[src/rtl/compare_bank_if.sv]
// compare_bank_if: host register-write bus for compare_bank.
// The host drives the master side; compare_bank samples the slave side on each clock edge.
interface compare_bank_if #(
  parameter int unsigned WIDTH  = 32,
  parameter int unsigned NUM_CH = 4
);
  localparam int unsigned CH_W = (NUM_CH > 1) ? $clog2(NUM_CH) : 1;

  logic             wr_en;    // one write per cycle
  logic             wr_sel;   // 0: compare register, 1: period register
  logic [CH_W-1:0]  wr_chan;  // target channel; out-of-range values are ignored
  logic [WIDTH-1:0] wr_data;

  modport master (
    output wr_en,
    output wr_sel,
    output wr_chan,
    output wr_data
  );

  modport slave (
    input wr_en,
    input wr_sel,
    input wr_chan,
    input wr_data
  );
endinterface

[src/rtl/compare_bank.sv]
// compare_bank: NUM_CH compare channels checked against a shared free-running counter.
// Each channel keeps a sticky match flag and can auto-advance its compare value by a period.
// Masked flags are ORed into a single irq.
// Optional feature: define COMPARE_BANK_MATCH_COUNT_EN to add per-channel saturating hit
// counters and the match_count output.
module compare_bank #(
  parameter int unsigned WIDTH  = 32,
  parameter int unsigned NUM_CH = 4,
  parameter int unsigned CNT_W  = 8
) (
  input  logic                    clk_in,
  input  logic                    reset,
  input  logic [WIDTH-1:0]        counter,
  input  logic [NUM_CH-1:0]       enable,
  input  logic [NUM_CH-1:0]       periodic,
  input  logic [NUM_CH-1:0]       clear,
  input  logic [NUM_CH-1:0]       irq_mask,
  compare_bank_if.slave           wr,
  output logic [NUM_CH-1:0]       match,
  output logic                    irq
`ifdef COMPARE_BANK_MATCH_COUNT_EN
  ,
  output logic [NUM_CH*CNT_W-1:0] match_count
`endif
);
  localparam int unsigned CH_W = (NUM_CH > 1) ? $clog2(NUM_CH) : 1;

  if (NUM_CH < 1 || NUM_CH > 16 || CNT_W < 1) begin : g_bad_params
    $error("compare_bank: NUM_CH must be 1..16 and CNT_W at least 1");
  end

  logic [WIDTH-1:0]  cmp_q    [NUM_CH];
  logic [WIDTH-1:0]  cmp_d    [NUM_CH];
  logic [WIDTH-1:0]  period_q [NUM_CH];
  logic [WIDTH-1:0]  period_d [NUM_CH];
  logic [NUM_CH-1:0] match_q;
  logic [NUM_CH-1:0] match_d;
  logic [NUM_CH-1:0] hit;
  logic              wr_ok;

  // Writes to channels that do not exist are dropped without side effects.
  assign wr_ok = wr.wr_en && (32'(wr.wr_chan) < NUM_CH);

  // Per-channel hit detection, reload, host write and sticky flag next state.
  always_comb begin
    hit     = '0;
    match_d = match_q;
    for (int i = 0; i < int'(NUM_CH); i++) begin
      cmp_d[i]    = cmp_q[i];
      period_d[i] = period_q[i];
      hit[i]      = enable[i] && (counter == cmp_q[i]);
      // Reload reads the old period, so a same-cycle period write lands afterwards.
      if (hit[i] && periodic[i]) begin
        cmp_d[i] = cmp_q[i] + period_q[i];
      end
      // Host write to cmp overrides a simultaneous reload.
      if (wr_ok && (wr.wr_chan == CH_W'(i))) begin
        if (wr.wr_sel) begin
          period_d[i] = wr.wr_data;
        end else begin
          cmp_d[i] = wr.wr_data;
        end
      end
      // Hit beats clear.
      if (hit[i]) begin
        match_d[i] = 1'b1;
      end else if (clear[i]) begin
        match_d[i] = 1'b0;
      end
    end
  end

  // Compare, period and flag registers.
  always_ff @(posedge clk_in or negedge reset) begin
    if (!reset) begin
      for (int i = 0; i < int'(NUM_CH); i++) begin
        cmp_q[i]    <= '0;
        period_q[i] <= '0;
      end
      match_q <= '0;
    end else begin
      for (int i = 0; i < int'(NUM_CH); i++) begin
        cmp_q[i]    <= cmp_d[i];
        period_q[i] <= period_d[i];
      end
      match_q <= match_d;
    end
  end

  assign match = match_q;
  assign irq   = |(match_q & irq_mask);

`ifdef COMPARE_BANK_MATCH_COUNT_EN
  logic [CNT_W-1:0] cnt_q [NUM_CH];
  logic [CNT_W-1:0] cnt_d [NUM_CH];

  // Saturating hit counters; a hit with a clear restarts the count at one.
  always_comb begin
    for (int i = 0; i < int'(NUM_CH); i++) begin
      cnt_d[i] = cnt_q[i];
      if (hit[i]) begin
        if (clear[i]) begin
          cnt_d[i] = CNT_W'(1);
        end else if (!(&cnt_q[i])) begin
          cnt_d[i] = cnt_q[i] + CNT_W'(1);
        end
      end else if (clear[i]) begin
        cnt_d[i] = '0;
      end
    end
  end

  // Hit counter registers.
  always_ff @(posedge clk_in or negedge reset) begin
    if (!reset) begin
      for (int i = 0; i < int'(NUM_CH); i++) begin
        cnt_q[i] <= '0;
      end
    end else begin
      for (int i = 0; i < int'(NUM_CH); i++) begin
        cnt_q[i] <= cnt_d[i];
      end
    end
  end

  for (genvar g = 0; g < int'(NUM_CH); g++) begin : g_cnt_out
    assign match_count[g*CNT_W +: CNT_W] = cnt_q[g];
  end
`endif
endmodule

[src/flat_wrapper.sv]
// flat-port wrapper written by rule: the top's interface ports become plain ports
module compare_bank_flat 
#(
  parameter int unsigned WIDTH  = 32,
  parameter int unsigned NUM_CH = 4,
  parameter int unsigned CNT_W  = 8
)
  (clk_in, reset, counter, enable, periodic, clear, irq_mask, match, irq, wr_wr_en, wr_wr_sel, wr_wr_chan, wr_wr_data);
  compare_bank_if #(.WIDTH(WIDTH), .NUM_CH(NUM_CH)) wr_i ();
  input  logic clk_in;
  input  logic reset;
  input  logic [WIDTH-1:0] counter;
  input  logic [NUM_CH-1:0] enable;
  input  logic [NUM_CH-1:0] periodic;
  input  logic [NUM_CH-1:0] clear;
  input  logic [NUM_CH-1:0] irq_mask;
  output logic [NUM_CH-1:0] match;
  output logic irq;
  input wire logic [$bits(wr_i.wr_en)-1:0] wr_wr_en;
  input wire logic [$bits(wr_i.wr_sel)-1:0] wr_wr_sel;
  input wire logic [$bits(wr_i.wr_chan)-1:0] wr_wr_chan;
  input wire logic [$bits(wr_i.wr_data)-1:0] wr_wr_data;
  assign wr_i.wr_en = wr_wr_en;
  assign wr_i.wr_sel = wr_wr_sel;
  assign wr_i.wr_chan = wr_wr_chan;
  assign wr_i.wr_data = wr_wr_data;
  compare_bank #(.WIDTH(WIDTH), .NUM_CH(NUM_CH), .CNT_W(CNT_W)) u_core (.clk_in(clk_in), .reset(reset), .counter(counter), .enable(enable), .periodic(periodic), .clear(clear), .irq_mask(irq_mask), .wr(wr_i), .match(match), .irq(irq));
endmodule
[config.mk]
export PLATFORM = ihp-sg13g2
export DESIGN_NAME = compare_bank_flat
export DESIGN_NICKNAME = d
export VERILOG_FILES = /design/src/rtl/compare_bank_if.sv /design/src/rtl/compare_bank.sv /design/src/flat_wrapper.sv
export SDC_FILE = /design/constraint.sdc
export NUM_CORES = 1
export LEC_CHECK = 0
export BUFFER_PORTS_ARGS = -buffer_cell sg13g2_buf_2
export CAP_MARGIN = 20
export CORE_MARGIN = 17
export CORE_UTILIZATION = 35
export CTS_CLUSTER_DIAMETER = 80
export CTS_CLUSTER_SIZE = 8
export DETAILED_ROUTE_END_ITERATION = 8
export HOLD_SLACK_MARGIN = 0.05
export PLACE_DENSITY_LB_ADDON = 0.15
export SYNTH_ARGS = -nofsm -noshare
export SYNTH_HDL_FRONTEND = slang
export SYNTH_SLANG_ARGS = --single-unit
[constraint.sdc]
create_clock -name clk_in -period 3.2 [get_ports clk_in]
set_clock_uncertainty 0.2 [all_clocks]
set_input_delay 0.32 -clock clk_in [delete_from_list [all_inputs] [get_ports clk_in]]
set_output_delay 0.32 -clock clk_in [all_outputs]
set_load 0.05 [all_outputs]
[ihp-sg13g2_excerpts/config.mk]
# Some lines of ihp-sg13g2/config.mk
# A value set with ?= is a default, which the design's own settings replace.
export DONT_USE_CELLS += \
sg13g2_lgcp_1 \
sg13g2_sighold \
sg13g2_slgcp_1 \
sg13g2_dfrbp_2
export CORE_MARGIN ?= 17.5
export PLACE_DENSITY ?= 0.65
export MIN_ROUTING_LAYER    ?= Metal2
export MAX_ROUTING_LAYER    ?= Metal5
[ihp-sg13g2_excerpts/tech.lef]
# Some lines of ihp-sg13g2/lef/sg13g2_tech.lef
LAYER Metal2
  TYPE ROUTING ;
  DIRECTION VERTICAL ;
  PITCH 0.48 ;
  WIDTH 0.20 ;
END Metal2
LAYER Metal3
  TYPE ROUTING ;
  DIRECTION HORIZONTAL ;
  PITCH 0.42 ;
  WIDTH 0.20 ;
END Metal3
LAYER Metal4
  TYPE ROUTING ;
  DIRECTION VERTICAL ;
  PITCH 0.48 ;
  WIDTH 0.20 ;
END Metal4
LAYER Metal5
  TYPE ROUTING ;
  DIRECTION HORIZONTAL ;
  PITCH 0.42 ;
  WIDTH 0.20 ;
END Metal5
# Some lines of ihp-sg13g2/lef/sg13g2_stdcell.lef
SITE CoreSite
  CLASS CORE ;
  SIZE 0.48 BY 3.78 ;
END CoreSite
[ihp-sg13g2_excerpts/setRC.tcl]
# Some lines of ihp-sg13g2/setRC.tcl
# kohm/um and pF/um, for estimates until the routed wires are extracted.
set_layer_rc -layer Metal2 -resistance 2.53519E-03 -capacitance 1.69121E-04
set_layer_rc -layer Metal3 -resistance 1.54329E-03 -capacitance 1.82832E-04
set_layer_rc -layer Metal4 -resistance 6.31424E-04 -capacitance 1.66454E-04
set_layer_rc -layer Metal5 -resistance 6.84051E-04 -capacitance 8.57431E-05
set_wire_rc -signal -resistance 2.07259E-03 -capacitance 1.73072E-04
set_wire_rc -clock -resistance 2.48603E-03 -capacitance 1.44812E-04
[ihp-sg13g2_excerpts/cells.lib]
/* Excerpt of the cell library that the flow read, with its values unchanged. It holds, for a
   selection of cell families, the type with the most instances after synthesis (run 1). It also
   covers part of the worst setup path after layout (run 1). Some of that path's arcs have their
   delay table, in full. Where several tables fit an arc's edges, the slowest sets its delay; tables
   that set no delay on this path are left out. Everything else is left out. */
/* ihp-sg13g2/lib/sg13g2_stdcell_typ_1p20V_25C.lib */
library (sg13g2_stdcell_typ_1p20V_25C) {
  delay_model : table_lookup;
  capacitive_load_unit (1,pf);
  leakage_power_unit : "1pW";
  time_unit : "1ns";
  voltage_unit : "1V";
  nom_temperature : 25;
  nom_voltage : 1.2;
  operating_conditions (sg13g2_stdcell_typ_1p20V_25C) {
    process : 1;
    temperature : 25;
    voltage : 1.2;
  }
  lu_table_template (TIMING_DELAY_7x7ds1) {
    variable_1 : input_net_transition;
    variable_2 : total_output_net_capacitance;
  }
  cell (sg13g2_a21o_1) {
    area : 12.7008;
    pin (X) {
      direction : "output";
      function : "((A1*A2)+B1)";
      timing () {
        related_pin : "B1";
        timing_sense : positive_unate;
        timing_type : combinational;
        when : "(A1 * !A2)";
        cell_rise (TIMING_DELAY_7x7ds1) {
          index_1 ("0.0186, 0.0966, 0.174, 0.3294, 0.6408, 1.263, 2.5074");
          index_2 ("0.001, 0.0234, 0.039, 0.0648, 0.108, 0.18, 0.3");
          values ( \
            "0.0528939, 0.119182, 0.162454, 0.234033, 0.353477, 0.552233, 0.883901", \
            "0.0869486, 0.154797, 0.198204, 0.269648, 0.389098, 0.588219, 0.919637", \
            "0.1082, 0.178382, 0.221807, 0.293328, 0.412742, 0.611809, 0.94361", \
            "0.137853, 0.21279, 0.256154, 0.327663, 0.447181, 0.64617, 0.977618", \
            "0.178423, 0.263195, 0.306937, 0.377996, 0.497731, 0.696729, 1.02797", \
            "0.22932, 0.331993, 0.376173, 0.446838, 0.56613, 0.765371, 1.09687", \
            "0.294517, 0.42102, 0.470715, 0.5439, 0.663556, 0.86313, 1.19448" \
          );
        }
      }
    }
    pin (A1) {
      direction : "input";
      capacitance : 0.00271758;
    }
    pin (A2) {
      direction : "input";
      capacitance : 0.00280734;
    }
    pin (B1) {
      direction : "input";
      capacitance : 0.00263163;
    }
  }
  cell (sg13g2_buf_1) {
    area : 7.2576;
    cell_leakage_power : 110.317;
    pin (X) {
      direction : "output";
      function : "A";
    }
    pin (A) {
      direction : "input";
      capacitance : 0.00226339;
    }
  }
  cell (sg13g2_dfrbpq_1) {
    area : 48.9888;
    cell_leakage_power : 510.516;
    pin (Q) {
      direction : "output";
      function : "IQ";
    }
    pin (CLK) {
      direction : "input";
      capacitance : 0.00276968;
    }
    pin (D) {
      direction : "input";
      capacitance : 0.00141962;
    }
    pin (RESET_B) {
      direction : "input";
      capacitance : 0.00508666;
    }
    ff (IQ,IQN) {
      clear : "RESET_B'";
      clocked_on : "CLK";
      next_state : "D";
    }
  }
  cell (sg13g2_mux2_1) {
    area : 18.144;
    pin (X) {
      direction : "output";
      function : "(!S*A0)+(S*A1)";
      timing () {
        related_pin : "S";
        timing_sense : positive_unate;
        timing_type : combinational;
        when : "(!A0 * A1)";
        cell_fall (TIMING_DELAY_7x7ds1) {
          index_1 ("0.0186, 0.0966, 0.174, 0.3294, 0.6408, 1.263, 2.5074");
          index_2 ("0.001, 0.0234, 0.039, 0.0648, 0.108, 0.18, 0.3");
          values ( \
            "0.108231, 0.174103, 0.210186, 0.268315, 0.364718, 0.52482, 0.791297", \
            "0.13872, 0.20482, 0.241274, 0.299409, 0.395742, 0.555853, 0.822246", \
            "0.160688, 0.228133, 0.264794, 0.323126, 0.419581, 0.579726, 0.846489", \
            "0.194421, 0.265247, 0.302119, 0.360774, 0.4575, 0.617735, 0.884337", \
            "0.242293, 0.319649, 0.357619, 0.416473, 0.513441, 0.673999, 0.940927", \
            "0.305747, 0.394415, 0.434667, 0.494957, 0.591891, 0.752426, 1.01931", \
            "0.392534, 0.498699, 0.543199, 0.606752, 0.705641, 0.86717, 1.13446" \
          );
        }
      }
    }
    pin (A0) {
      direction : "input";
      capacitance : 0.00278055;
    }
    pin (A1) {
      direction : "input";
      capacitance : 0.00288461;
    }
    pin (S) {
      direction : "input";
      capacitance : 0.00505031;
    }
  }
  cell (sg13g2_nand3_1) {
    area : 9.072;
    pin (Y) {
      direction : "output";
      function : "!(A*B*C)";
      timing () {
        related_pin : "B";
        timing_sense : negative_unate;
        timing_type : combinational;
        cell_fall (TIMING_DELAY_7x7ds1) {
          index_1 ("0.0186, 0.0966, 0.174, 0.3294, 0.6408, 1.263, 2.5074");
          index_2 ("0.001, 0.0234, 0.039, 0.0648, 0.108, 0.18, 0.3");
          values ( \
            "0.0533148, 0.188643, 0.281644, 0.435409, 0.692412, 1.12095, 1.83511", \
            "0.0793009, 0.223065, 0.316535, 0.470481, 0.727995, 1.15692, 1.87092", \
            "0.0964369, 0.254611, 0.349713, 0.504202, 0.761771, 1.19054, 1.9057", \
            "0.119542, 0.308527, 0.411013, 0.569884, 0.82877, 1.25777, 1.97299", \
            "0.151558, 0.395689, 0.514605, 0.689952, 0.960926, 1.39386, 2.10871", \
            "0.19783, 0.52577, 0.675432, 0.886294, 1.19177, 1.65365, 2.38264", \
            "0.268195, 0.709684, 0.911292, 1.18024, 1.55747, 2.09096, 2.88425" \
          );
        }
      }
    }
    pin (A) {
      direction : "input";
      capacitance : 0.00287977;
    }
    pin (B) {
      direction : "input";
      capacitance : 0.00300949;
    }
    pin (C) {
      direction : "input";
      capacitance : 0.00297917;
    }
  }
  cell (sg13g2_nor2_1) {
    area : 7.2576;
    cell_leakage_power : 82.9235;
    pin (Y) {
      direction : "output";
      function : "!(A+B)";
    }
    pin (A) {
      direction : "input";
      capacitance : 0.00304068;
    }
    pin (B) {
      direction : "input";
      capacitance : 0.00291906;
    }
  }
  cell (sg13g2_o21ai_1) {
    area : 9.072;
    cell_leakage_power : 126.64;
    pin (Y) {
      direction : "output";
      function : "!((A1+A2)*B1)";
    }
    pin (A1) {
      direction : "input";
      capacitance : 0.00337155;
    }
    pin (A2) {
      direction : "input";
      capacitance : 0.0033406;
    }
    pin (B1) {
      direction : "input";
      capacitance : 0.00320963;
    }
  }
  cell (sg13g2_xnor2_1) {
    area : 14.5152;
    cell_leakage_power : 194.767;
    pin (Y) {
      direction : "output";
      function : "!(A^B)";
    }
    pin (A) {
      direction : "input";
      capacitance : 0.00562179;
    }
    pin (B) {
      direction : "input";
      capacitance : 0.00508831;
    }
  }
}
After elaboration in Yosys (flattened, before gate mapping):

Cells that the tools add are included.

* div/mod/pow operators: 0
* equal/unequal tests: 7
* $lt $le $gt $ge: 0
* add/subtract/negate cells: 4
* muxes and demuxes: 20
* shifts and indexed selects: 0
* bitwise operators: 1
* multipliers: 0
* reduce and logical (&&, ||, !) cells: 22

Operator list (number)
* 32-bit two-way mux: 12
* 32-bit adder: 4
* 32-bit equality test: 4
* 1-bit logical AND: 12
* 1-bit two-way mux: 8
* 2-bit AND reduction: 4
* 2-bit nonzero test: 4
* 4-bit AND: 1
* 2-bit equality test, second input constant: 2
* 4-bit OR reduction: 1
* 2-bit by 1-bit equality test with 1-bit output, second input constant: 1
* 2-bit zero test: 1

* memory bits (writable): 0
* bits in latches: 0
* bits in read-only memories: 0
* bits of input ports: 86
* word-level logic and storage cells: 66
* memories: 0
* output and inout bits: 5
* bits in registers: 260

Depth between registers and ports, before layout:

Gate-level depths: netlist (run 1).

* depth after elaboration: 6
* gate-level depth with buffers: 21
* depth with buffers taken out: 16

Worst setup path after synthesis (run 1):

Ideal clock, no wire load.

* path kind: register to register
* start: reg u_core.cmp_q[39] (netlist name)
* end: reg u_core.cmp_q[62] (netlist name)
* buffers on the path: 4
* required time: 2.881 ns
* arrival: 2.365 ns
* slack: 0.516 ns
* stages on the path, launching flop included: 21
* clock period less this slack: 2.684 ns
* setup time: 0.119 ns
* cells stage by stage: dfrbpq_1 -> buf_4 -> xnor2_1 -> or4_1 -> buf_4 -> nor4_1 -> nor4_2 -> a221oi_1 -> a221oi_1 -> or4_1 -> buf_2 -> nand4_1 -> buf_4 -> nand4_1 -> nand4_1 -> a22oi_1 -> nor2_2 -> a21o_1 -> nand3_1 -> mux2_1 -> a21o_1

* cells in the longest elaborated chain, start to end: 6
* elaborated cells on any way between the ends: 7
* those cells by class: 1 x add/sub; 1 x eq/ne; 3 x mux; 2 x reduce/logical

Ends and longest elaborated chain
* from (decl): RTL line compare_bank.sv:32 `logic [WIDTH-1:0] cmp_q [NUM_CH];`
* from (signal, indexed assignment): RTL line compare_bank.sv:83 `cmp_q[i] <= cmp_d[i];`
* branches (longest 3 deep; another with 32-bit adder)
* 32-bit two-way mux *: RTL line compare_bank.sv:53 `if (hit[i] && periodic[i]) begin`
* 32-bit two-way mux: RTL line compare_bank.sv:58 `if (wr.wr_sel) begin`
* 32-bit two-way mux *: RTL line compare_bank.sv:57 `if (wr_ok && (wr.wr_chan == CH_W'(i))) begin`

Mark *: on every way between the ends.
A chain may end at the register's enable or synchronous reset.

Worst setup path after layout (run 1):

* start: reg u_core.cmp_q[40] (netlist name)
* end: reg u_core.cmp_q[62] (netlist name)

The elaborated chain is that of the path after synthesis.

The excerpt's cells in the synthesized netlist (run 1):

Instances and area
* buf_1: number 298, area 2162.8 sq um
* nor2_1: number 265, area 1923.3 sq um
* dfrbpq_1: number 260, area 12737.1 sq um
* xnor2_1: number 237, area 3440.1 sq um
* o21ai_1: number 206, area 1868.8 sq um
* mux2_1: number 102, area 1850.7 sq um
* nand3_1: number 57, area 517.1 sq um
* a21o_1: number 34, area 431.8 sq um
* other types (28): number 995, area 10277.7 sq um
* total: number 2454, area 35209.4 sq um

Worst setup path after layout (run 1), arc by arc:

Extracted parasitics: loads include the wires, and delays are computed at the effective capacitance, not at the whole load.

* path kind: register to register
* clock arrival at the launching flip-flop: 0.2761 ns

Arcs
* dfrbpq_1: arc CLK to Q, edge in and out rise to rise, wire delay to the input 0.0000 ns, input slew 0.0249 ns, fanout 6, output load 0.0344 pF, cell delay 0.2549 ns
* nor2_1: arc B to Y, edge in and out rise to fall, wire delay to the input 0.0004 ns, input slew 0.1446 ns, fanout 2, output load 0.0088 pF, cell delay 0.0818 ns
* or4_1: arc A to X, edge in and out fall to fall, wire delay to the input 0.0001 ns, input slew 0.0562 ns, fanout 7, output load 0.0378 pF, cell delay 0.3235 ns
* nor4_2: arc A to Y, edge in and out fall to rise, wire delay to the input 0.0008 ns, input slew 0.1465 ns, fanout 1, output load 0.0086 pF, cell delay 0.1932 ns
* nor4_2: arc C to Y, edge in and out rise to fall, wire delay to the input 0.0001 ns, input slew 0.1343 ns, fanout 3, output load 0.0183 pF, cell delay 0.0947 ns
* a221oi_1: arc B2 to Y, edge in and out fall to rise, wire delay to the input 0.0004 ns, input slew 0.0648 ns, fanout 1, output load 0.0029 pF, cell delay 0.1414 ns
* buf_1: arc A to X, edge in and out rise to rise, wire delay to the input 0.0000 ns, input slew 0.1078 ns, fanout 3, output load 0.0268 pF, cell delay 0.1615 ns
* a221oi_1: arc B2 to Y, edge in and out rise to fall, wire delay to the input 0.0009 ns, input slew 0.1156 ns, fanout 1, output load 0.0044 pF, cell delay 0.1008 ns
* or4_1: arc B to X, edge in and out fall to fall, wire delay to the input 0.0000 ns, input slew 0.0927 ns, fanout 3, output load 0.0134 pF, cell delay 0.2548 ns
* nand4_1: arc B to Y, edge in and out fall to rise, wire delay to the input 0.0002 ns, input slew 0.0752 ns, fanout 1, output load 0.0062 pF, cell delay 0.0694 ns
* buf_4: arc A to X, edge in and out rise to rise, wire delay to the input 0.0000 ns, input slew 0.0638 ns, fanout 4, output load 0.0164 pF, cell delay 0.1076 ns
* nand4_1: arc A to Y, edge in and out rise to fall, wire delay to the input 0.0002 ns, input slew 0.0346 ns, fanout 3, output load 0.0118 pF, cell delay 0.1496 ns
* nand4_1: arc B to Y, edge in and out fall to rise, wire delay to the input 0.0000 ns, input slew 0.1710 ns, fanout 1, output load 0.0049 pF, cell delay 0.0921 ns
* a22oi_1: arc B2 to Y, edge in and out rise to fall, wire delay to the input 0.0000 ns, input slew 0.0672 ns, fanout 2, output load 0.0148 pF, cell delay 0.1146 ns
* nor2_2: arc A to Y, edge in and out fall to rise, wire delay to the input 0.0002 ns, input slew 0.1117 ns, fanout 3, output load 0.0173 pF, cell delay 0.1205 ns
* a21o_1: arc B1 to X, edge in and out rise to rise, wire delay to the input 0.0002 ns, input slew 0.1053 ns, fanout 1, output load 0.0063 pF, cell delay 0.1055 ns
* nand3_1: arc B to Y, edge in and out rise to fall, wire delay to the input 0.0001 ns, input slew 0.0402 ns, fanout 1, output load 0.0077 pF, cell delay 0.1019 ns
* mux2_1: arc S to X, edge in and out fall to fall, wire delay to the input 0.0001 ns, input slew 0.0924 ns, fanout 1, output load 0.0038 pF, cell delay 0.1454 ns
* a21o_1: arc B1 to X, edge in and out fall to fall, wire delay to the input 0.0000 ns, input slew 0.0374 ns, fanout 1, output load 0.0022 pF, cell delay 0.1014 ns

* arrival: 2.9949 ns
* required time: 3.1615 ns
* slack: 0.1665 ns

==> results.sh, run 1 <==
export IMPL_cts_made_buffers=45
export IMPL_clk_latency_ps=280
export IMPL_worst_setup_path_end_kind="flop"
export IMPL_power_switching_uw=3240
export IMPL_r2r_end="u_core.cmp_q[62]"
export IMPL_worst_pin_slew_ps=711
export IMPL_critPathKind="flop to flop"
export IMPL_clock_root_buffer="buf_16"
export IMPL_synth_top_area_cell="dfrbpq_1"
export IMPL_drc=0
export IMPL_clkPwrFrac_pct=28.9
export IMPL_setup_ws_ps=167
export IMPL_start_util_pct=35.4
export IMPL_crit_path_start_kind="flop"
export IMPL_core_area_um2=99400
export IMPL_finalMaxSlewViolations=0
export IMPL_hold_slack_ps=98.3
export IMPL_crit_top_cell="nand4_1"
export IMPL_first_iter_violations=920
export IMPL_rr_worst_depth=18
export IMPL_critPathMaxStageDelay_ps=320
export IMPL_setup_violations=0
export IMPL_vias=15900
export IMPL_yosys_top_cells_area="dfrbpq_1 (36%), xnor2_1 (9.8%), buf_1 (6.1%), nor2_1 (5.5%), o21ai_1 (5.3%)"
export IMPL_synth_seq_area_share_pct=36.2
export IMPL_hold_end="u_core.cmp_q[56]"
export IMPL_n_antenna_cell=0
export IMPL_pwr_share_comb_pct=22.4
export IMPL_intPower_uw=8770
export IMPL_crit_path_max_fanout=7
export IMPL_path_buf_inv=2
export IMPL_yosys_warnings=1
export IMPL_leakage_uw=4.13
export IMPL_die_h_um=351
export IMPL_rows=83
export IMPL_antenna_found_initial=0
export IMPL_yosys_register_bits=260
export IMPL_die_x_um=351
export IMPL_rsz0062_at_grt="yes"
export IMPL_place_gp_congestion=0.507
export IMPL_antenna_left=0
export IMPL_synth_top_area_share_pct=36.2
export IMPL_cts_sinks=260
export IMPL_grt_overflow_total=0
export IMPL_synth_fp_nets=2540
export IMPL_crit_arrival_ps=2990
export IMPL_slew_limit_headroom_pct=71.6
export IMPL_place_detailed_hpwl_mm=70.0
export IMPL_final_nets=2450
export IMPL_area_delta_synth_final_pct=2.79
export IMPL_netlist_area_um2=35200
export IMPL_fin_cells=2378
export IMPL_metal2_length_mm=43.6
export IMPL_port_buffers=90
export IMPL_r2r_start="u_core.cmp_q[40]"
export IMPL_die_area_um2=123000
export IMPL_final_common_cell="nor2_1"
export IMPL_grt_pass1_wl_mm=127
export IMPL_hold_path_depth=3
export IMPL_drv_cap=0
export IMPL_crit_chain="nor2_1, or4_1, nor4_2, nor4_2, a221oi_1, buf_1, a221oi_1, or4_1, nand4_1, buf_4, nand4_1, nand4_1, a22oi_1, nor2_2, a21o_1, nand3_1, mux2_1, a21o_1"
export IMPL_dp_cells=2305
export IMPL_p_per_area_nw_per_um2=332
export IMPL_clkTransAtPathRegs_ps=30
export IMPL_seq_power_share_pct=48.7
export IMPL_ctsLongestPathBuffers=3
export IMPL_hp_start="wr_wr_data[24]"
export IMPL_firstDrtPassIters=4
export IMPL_cpLargestDelayFamily="simple AND/OR/NAND/NOR gates"
export IMPL_wl_mm=88.5
export IMPL_drt_wirelength_per_cell_um=37.2
export IMPL_drive_above_1_share_pct=7.86
export IMPL_tap_cells=0
export IMPL_mostFrequentLayoutCells="nor2_1 (265), dfrbpq_1 (260), xnor2_1 (237), o21ai_1 (206), nand2_1 (201)"
export IMPL_track_usage_pct=9.26
export IMPL_min_period_over_period_pct=94.8
export IMPL_vdd_ir_drop_max_v=0.0139
export IMPL_hold_violations=0
export IMPL_switching_share_pct=27.0
export IMPL_outcome="completed"
export IMPL_dr_wl_metal3_mm=43.0
export IMPL_required_ps=3160
export IMPL_yosysUniqueCellTypes=36
export IMPL_rrSetupSlack_ps=170
export IMPL_crit_path_top_delay_cell="or4_1"
export IMPL_vias_per_cell=6.67
export IMPL_grt_max_degree=9
export IMPL_cts_tree="done"
export IMPL_grt_pass1_vias=15600
export IMPL_max_freq_ghz=0.330
export IMPL_syn_avg_cell_area_um2=14.3
export IMPL_postSynthCellCount=2454
export IMPL_pre_cts_slack_ps=159
export IMPL_h_tree_depth=3
export IMPL_wl_metal4_mm=1.86
export IMPL_power_uw=12000
export IMPL_period_minus_slack_ps=3030
export IMPL_worst_hold_path_type="input port to flop"
export IMPL_drv_fanout=0
export IMPL_io_pins=91
-- routing by layer --
| layer | track usage [%] | part of all wire [%] | vias to the layer above |
|---|---|---|---|
| Metal5 | 0 | 0.041 | - |
| Metal4 | 0.0787 | 2.1 | 4 |
| Metal3 | 16.4 | 49 | 313 |
| Metal2 | 20.9 | 49 | 7485 |
| Metal1 | - | - | 8051 |
-- stage by stage --
| stage | TNS [ps] | area (um2) | util (%) |
|---|---|---|---|
| global placement | 0 | 33700 | 33.9 |
| finish | 0 | 36200 | 36.4 |
| CTS | 0 | 36100 | 36.3 |
| global route | -53.7 | 36200 | 36.4 |
| detailed placement | 0 | 33700 | 33.9 |
| floorplan | 0 | 35200 | - |
-- layout make-up --
type / count / area, um2
clock buffer: 51 / 2290
clock inverter: 10 / 72.6
fill: 6370 / 63200
inverter: 73 / 397
multi-input combinational: 1735 / 18600
sequential: 260 / 12700
timing repair buffer: 249 / 2050
-- registers in the layout, summed over array words and instances (netlist names) --
register / count
u_core.cmp_q: 128
u_core.period_q: 128
u_core.match: 4
-- synth_stat cells --
| cell | number |
|---|---|
| nand2b_1 | 37 |
| nor4_1 | 41 |
| a22oi_1 | 23 |
| dfrbpq_1 | 260 |
| buf_2 | 36 |
| a21o_2 | 1 |
| or3_2 | 3 |
| a21oi_2 | 4 |
| or3_1 | 13 |
| nor2b_1 | 17 |
| nand3b_1 | 6 |
| xor2_1 | 115 |
| o21ai_1 | 206 |
| nor2_2 | 1 |
| and3_1 | 23 |
| nor3_2 | 2 |
| nand2_1 | 201 |
| buf_1 | 298 |
| nor4_2 | 5 |
| nor2_1 | 265 |
| and4_1 | 2 |
| mux2_1 | 102 |
| xnor2_1 | 237 |
| or4_1 | 10 |
| buf_8 | 24 |
| nor3_1 | 50 |
| nand3_1 | 57 |
| a21o_1 | 34 |
| buf_4 | 28 |
| nand4_1 | 31 |
| and2_1 | 46 |
| inv_1 | 73 |
| a21oi_1 | 124 |
| or2_1 | 32 |
| a221oi_1 | 43 |
| or2_2 | 4 |
-- power by group through the flow --
stage	logic [uW]	clock network, uW	registers [uW]
5_1_grt	2980	3630	5940
2_1_floorplan	2790	0	5320
3_5_place_dp	2630	0	5880
3_3_place_gp	2600	0	5860
6_report	2690	3470	5850
4_1_cts	2650	3500	5850
-- cell families (layout without fill, tap and decap cells) --
kind of cell    count (synthesis)  after routing  share of synthesized area (%)
flops                         260            260                           36.2
xor+xnor                      352            352                           14.5
buf+inv                       459            383                           11.0
simple gates                  846            846                           20.7
mux                           102            102                           5.26
compound gates                435            435                           12.4
-- repair_timing --
action | 4_1_cts | 5_1_grt
hold buffers | 4 | 0
endpoints found under the hold margin | 4 | 0
resized for setup | 0 | 3
setup buffers | 0 | 8
endpoints found under the setup margin | 0 | 10
-- worst reg2reg max path: stages (launching register included) --
cell and delay [ps]:
dfrbpq_1 250, nor2_1 80, or4_1 320, nor4_2 190, nor4_2 90, a221oi_1 140
buf_1 160, a221oi_1 100, or4_1 250, nand4_1 70, buf_4 110, nand4_1 150
nand4_1 90, a22oi_1 110, nor2_2 120, a21o_1 110, nand3_1 100, mux2_1 150
a21o_1 100
-- worst max path at each step --
| stage | from | end | slack, ps | depth (start not counted) |
|---|---|---|---|---|
| global placement | u_core.period_q[103] | u_core.cmp_q[126] | 210 | 17 |
| global route | u_core.cmp_q[37] | u_core.cmp_q[62] | -30 | 17 |
| finish | u_core.cmp_q[40] | u_core.cmp_q[62] | 170 | 18 |
| CTS | u_core.cmp_q[32] | u_core.cmp_q[62] | 140 | 17 |
| floorplan | u_core.cmp_q[39] | u_core.cmp_q[62] | 520 | 20 |
| detailed placement | u_core.cmp_q[32] | u_core.cmp_q[62] | 160 | 17 |
No activity file was read; power rests on OpenSTA's default activity.
==> run 2, diff against run 1 <==
--- a/config.mk
+++ b/config.mk
@@ -14,6 +14,7 @@
 export DETAILED_ROUTE_END_ITERATION = 8
 export HOLD_SLACK_MARGIN = 0.05
 export PLACE_DENSITY_LB_ADDON = 0.15
+export RECOVER_POWER = 50
 export SYNTH_ARGS = -nofsm -noshare
 export SYNTH_HDL_FRONTEND = slang
 export SYNTH_SLANG_ARGS = --single-unit
==> run 2 against run 1 <==
Non-clock buffer count unchanged; maximum frequency about the same; setup slack gained 1.4 ps; core utilization barely moved; via count is essentially flat; worst hold slack got worse by 0.84 ps; register-to-register slack is essentially flat; first-iteration DRC count grew 1.1%; power about the same; final area is essentially flat; clock power hardly changed; critical path depth stayed put; largest power group unchanged.
==> results.sh, run 2 (synthesized netlist as in run 1, its figures left out) <==
export IMPL_finalMaxSlewViolations=0
export IMPL_ctsLongestPathBuffers=3
export IMPL_area_delta_synth_final_pct=2.73
export IMPL_fillers=6377
export IMPL_firstDrtPassIters=4
export IMPL_crit_arrival_ps=2990
export IMPL_h_tree_depth=3
export IMPL_clkPwrFrac_pct=28.9
export IMPL_rrSetupSlack_ps=170
export IMPL_grt_pass1_wl_mm=127
export IMPL_port_buffers=90
export IMPL_mostFrequentLayoutCells="nor2_1 (265), dfrbpq_1 (260), xnor2_1 (237), o21ai_1 (206), nand2_1 (201)"
export IMPL_rows=83
export IMPL_crit_path_top_delay_cell="or4_1"
export IMPL_slew_limit_headroom_pct=70.8
export IMPL_n_antenna_cell=0
export IMPL_place_detailed_hpwl_mm=70.0
export IMPL_outcome="completed"
export IMPL_die_x_um=351
export IMPL_vdd_ir_drop_max_v=0.0138
export IMPL_drc=0
export IMPL_intPower_uw=8770
export IMPL_cts_tree="done"
export IMPL_hold_violations=0
export IMPL_required_ps=3160
export IMPL_rsz0062_at_grt="yes"
export IMPL_antenna_found_initial=0
export IMPL_period_minus_slack_ps=3030
export IMPL_core_area_um2=99400
export IMPL_io_pins=91
export IMPL_crit_path_max_fanout=7
export IMPL_antenna_left=0
export IMPL_clkTransAtPathRegs_ps=30
export IMPL_cts_made_buffers=45
export IMPL_dr_wl_metal3_mm=43.1
export IMPL_tap_cells=0
export IMPL_crit_path_start_kind="flop"
export IMPL_dpl_instance_area_um2=33700
export IMPL_leakage_uw=4.13
export IMPL_worst_pin_slew_ps=733
export IMPL_final_common_cell="nor2_1"
export IMPL_first_iter_violations=930
export IMPL_worst_hold_path_type="input port to flop"
export IMPL_grt_pass1_vias=15600
export IMPL_p_per_area_nw_per_um2=332
export IMPL_critPathMaxStageDelay_ps=320
export IMPL_metal2_length_mm=43.3
export IMPL_clk_latency_ps=280
export IMPL_switching_share_pct=27.0
export IMPL_seq_power_share_pct=48.7
export IMPL_die_h_um=351
export IMPL_crit_top_cell="nand4_1"
export IMPL_drt_wirelength_per_cell_um=37.2
export IMPL_drv_fanout=0
export IMPL_min_period_over_period_pct=94.8
export IMPL_final_nets=2450
export IMPL_cts_sinks=260
export IMPL_wl_metal4_mm=2.09
export IMPL_grt_overflow_total=0
export IMPL_clock_root_buffer="buf_16"
export IMPL_track_usage_pct=9.26
export IMPL_power_switching_uw=3240
export IMPL_power_uw=12000
export IMPL_vias_per_cell=6.67
export IMPL_final_cell_area_um2=36200
export IMPL_start_util_pct=35.4
export IMPL_drv_cap=0
export IMPL_place_gp_congestion=0.507
export IMPL_pwr_share_comb_pct=22.4
export IMPL_grt_max_degree=9
export IMPL_critPathKind="flop to flop"
export IMPL_setup_violations=0
export IMPL_die_area_um2=123000
export IMPL_hold_slack_ps=97.5
export IMPL_worst_setup_path_end_kind="flop"
export IMPL_wl_mm=88.5
export IMPL_drive_above_1_share_pct=7.49
export IMPL_vias=15900
export IMPL_crit_chain="nor2_1, or4_1, nor4_2, nor4_2, a221oi_1, buf_1, a221oi_1, or4_1, nand4_1, buf_4, nand4_1, nand4_1, a22oi_1, nor2_2, a21o_1, nand3_1, mux2_1, a21o_1"
export IMPL_max_freq_ghz=0.330
run 2: power by group through the flow:
stage,clock (uW),sequential [uW],combinational (uW)
after CTS,3500,5850,2650
after floorplan,0,5320,2790
final,3470,5850,2690
after global routing,3630,5940,2970
after global placement,0,5860,2600
after detailed placement,0,5880,2630
run 2: worst max-delay path, delay by kind of cell, from the launching register on:
family | cells | cell delay (ps)
simple gates | 10 | 1460
compound gates | 5 | 560
mux | 1 | 150
buf+inv | 2 | 270
flops | 1 | 250
run 2: stage by stage:
stage	worst slack, ps	TNS [ps]	instances	util [%]
after floorplan	516	0	2454	-
after global placement	209	0	2305	33.9
after detailed placement	159	0	2305	33.9
after CTS	142	0	2370	36.3
after global routing	-27.0	-53.7	2378	36.4
final	168	0	2378	36.4
run 2: final timing paths:
| kind | start | to | cells after the start |
|---|---|---|---|
| max | u_core.cmp_q[40] | u_core.cmp_q[62] | 18 |
| min | wr_wr_data[24] | u_core.cmp_q[56] | 3 |
| max reg2reg | u_core.cmp_q[40] | u_core.cmp_q[62] | 18 |
| min reg2reg | u_core.match[3] | u_core.match[3] | 2 |
| max in group asynchronous | reset | u_core.period_q[23] | 5 |
| min in group asynchronous | reset | u_core.period_q[71] | 2 |
run 2: repair_timing:
item,in CTS,in global routing
setup buffers,0,8
resized for setup,0,3
hold endpoints to repair,4,0
endpoints found under the setup margin,0,10
hold buffers,4,0
run 2: metal layers:
| layer | global-route usage, % | vias to the layer above | part of all wire [%] |
|---|---|---|---|
| Metal1 | - | 8048 | - |
| Metal2 | 20.9 | 7478 | 49 |
| Metal3 | 16.4 | 340 | 49 |
| Metal4 | 0.0787 | 2 | 2.4 |
| Metal5 | 0 | - | 0.0045 |
run 2: cell type report:
| class | instances | area (um2) | area share, % |
|---|---|---|---|
| multi-input cells | 1735 | 18600 | 51.5 |
| repair buffers | 249 | 2030 | 5.60 |
| clock inverters | 10 | 72.6 | 0.201 |
| inverters | 73 | 397 | 1.10 |
| flip-flops and latches | 260 | 12700 | 35.2 |
| clock buffers | 51 | 2290 | 6.34 |
==> run 3, diff against run 2 <==
--- a/config.mk
+++ b/config.mk
@@ -7,8 +7,7 @@
 export LEC_CHECK = 0
 export BUFFER_PORTS_ARGS = -buffer_cell sg13g2_buf_2
 export CAP_MARGIN = 20
-export CORE_MARGIN = 17
-export CORE_UTILIZATION = 35
+export CORE_UTILIZATION = 50
 export CTS_CLUSTER_DIAMETER = 80
 export CTS_CLUSTER_SIZE = 8
 export DETAILED_ROUTE_END_ITERATION = 8
==> run 3 against run 2 <==
Die area down 27%; sequential power about the same; sequential share of layout area down 0.32 points; non-clock buffer count up 47; sequential cell count unchanged; first-iteration DRC count up 54%; critical path depth up 1; via count up 4.1%; maximum frequency down 2.7%; largest power group unchanged.
==> results.sh, run 3 (synthesized netlist as in run 1, its figures left out) <==
export IMPL_die_h_um=300
export IMPL_start_util_pct=51.0
export IMPL_die_area_um2=90200
export IMPL_rows=69
export IMPL_cts_made_buffers=43
export IMPL_register_area_um2=12800
export IMPL_required_ps=3210
export IMPL_max_freq_ghz=0.321
export IMPL_hold_violations=0
export IMPL_clock_root_buffer="buf_8"
export IMPL_seq_power_share_pct=49.8
export IMPL_grt_pass1_wl_mm=123
export IMPL_final_nets=2495
export IMPL_worst_hold_path_type="input port to flop"
export IMPL_setup_violations=0
export IMPL_first_iter_violations=1429
export IMPL_finalMaxSlewViolations=0
export IMPL_die_x_um=300
export IMPL_pwr_share_comb_pct=23.7
export IMPL_h_tree_depth=3
export IMPL_power_switching_uw=3210
export IMPL_grt_pass1_vias=15600
export IMPL_tap_cells=0
export IMPL_wl_mm=84.6
export IMPL_vdd_ir_drop_max_v=0.00936
export IMPL_power_uw=11700
export IMPL_min_period_over_period_pct=97.4
export IMPL_multi_input_area_um2=18700
export IMPL_track_usage_pct=12.1
export IMPL_leakage_uw=2.24
export IMPL_firstDrtPassIters=5
export IMPL_crit_arrival_ps=3120
export IMPL_period_minus_slack_ps=3120
export IMPL_drc=0
export IMPL_port_buffers=90
export IMPL_drt_wirelength_per_cell_um=35.0
export IMPL_grt_max_degree=9
export IMPL_clkPwrFrac_pct=26.5
export IMPL_cts_sinks=260
export IMPL_vias=16500
export IMPL_critPathKind="flop to flop"
export IMPL_pre_cts_slack_ps=31.1
export IMPL_rsz0062_at_grt="yes"
export IMPL_vias_per_cell=6.82
export IMPL_core_area_um2=69100
export IMPL_outcome="completed"
export IMPL_clkTransAtPathRegs_ps=30
export IMPL_grt_overflow_total=0
export IMPL_area_delta_synth_final_pct=3.86
export IMPL_place_detailed_hpwl_mm=66.1
export IMPL_worst_pin_slew_ps=687
export IMPL_mostFrequentLayoutCells="nor2_1 (263), dfrbpq_1 (248), xnor2_1 (237), o21ai_1 (206), nand2_1 (201)"
export IMPL_antenna_left=0
export IMPL_drv_cap=0
export IMPL_switching_share_pct=27.3
export IMPL_crit_path_max_fanout=5
export IMPL_antenna_found_initial=0
export IMPL_io_pins=91
export IMPL_intPower_uw=8530
export IMPL_clk_latency_ps=330
export IMPL_drv_fanout=0
export IMPL_final_common_cell="nor2_1"
export IMPL_setup_ws_ps=84.6
export IMPL_fillers=3900
export IMPL_slew_limit_headroom_pct=72.6
export IMPL_worst_setup_path_end_kind="flop"
export IMPL_ctsLongestPathBuffers=3
export IMPL_p_per_area_nw_per_um2=321
export IMPL_place_gp_congestion=0.510
export IMPL_crit_path_start_kind="flop"
export IMPL_drive_above_1_share_pct=8.43
export IMPL_n_antenna_cell=0
export IMPL_cts_tree="done"
## run 3: cell count changes in the layout (fill, tap and decap cells not counted), sizes merged
| cell | previous run | this run |
|---|---|---|
| inv | 83 | 81 |
| dlygate4sd3 | 4 | 29 |
| buf | 296 | 316 |
## run 3: what timing repair did
| action | in CTS | in global routing |
|---|---|---|
| setup buffers | 0 | 23 |
| endpoints found under the hold margin | 59 | 0 |
| resized for setup | 0 | 23 |
| hold buffers | 29 | 0 |
| endpoints found under the setup margin | 0 | 20 |
## run 3: metrics by stage
stage               hold WS [ps]  util [%]  TNS, ps  instances  instance area (um2)
finish                      71.2      52.9        0       2421                36600
global route                50.9      52.9     -620       2421                36600
CTS                         50.2      52.5        0       2398                36300
detailed placement           104      48.8        0       2312                33800
global placement             103      48.8        0       2312                33800
floorplan                    103         -        0       2454                35200
## run 3: critical path, cell delays in order (launching register included)
cell      delay (ps)
dfrbpq_2         200
a22oi_1          100
or3_2            210
a221oi_1         220
nor4_2            90
buf_2            120
a21o_1           120
a22oi_1          160
nand3b_1         120
nand4_1          270
buf_2            180
a21oi_2          100
nor4_2            80
nor4_2           200
o21ai_1          160
buf_1            110
nand2_1           40
a221oi_1         100
a21o_2           160
nand3_1           40
## run 3: final cells by class
class / count / area share [%]
clock inverters: 8 / 0.139
multi-input cells: 1735 / 51.1
inverters: 73 / 1.09
repair buffers: 296 / 7.24
flip-flops and latches: 260 / 34.9
clock buffers: 49 / 5.54
## run 3: layer usage
metal   part of all wire (%)  vias to the layer above  wire, um  GRT usage [%]
Metal4                   6.8                       13      5750           1.20
Metal2                    50                     7767     42500           29.5
Metal3                    43                      610     36200           18.7
Metal1                     -                     8129         -              -
Metal5                  0.21                        -       179         0.0536
## run 3: power by group through the flow
| stage | clock network, uW | logic [uW] | registers, uW |
|---|---|---|---|
| after floorplan | 0 | 2790 | 5320 |
| after global placement | 0 | 2590 | 5840 |
| after detailed placement | 0 | 2630 | 5860 |
| after CTS | 3120 | 2670 | 5830 |
| after global routing | 3240 | 3050 | 5930 |
| final | 3110 | 2780 | 5850 |
## run 3: worst paths after layout
kind	cells after the start	end	slack [ps]	start
worst min register to register	2	u_core.match[3]	110	u_core.match[3]
worst min-delay path	3	u_core.cmp_q[37]	70	wr_wr_data[5]
worst max register to register	19	u_core.cmp_q[30]	80	u_core.period_q[1]
min in group asynchronous	1	u_core.period_q[86]	240	reset
worst max-delay path	19	u_core.cmp_q[30]	80	u_core.period_q[1]
max in group asynchronous	5	u_core.period_q[11]	1480	reset
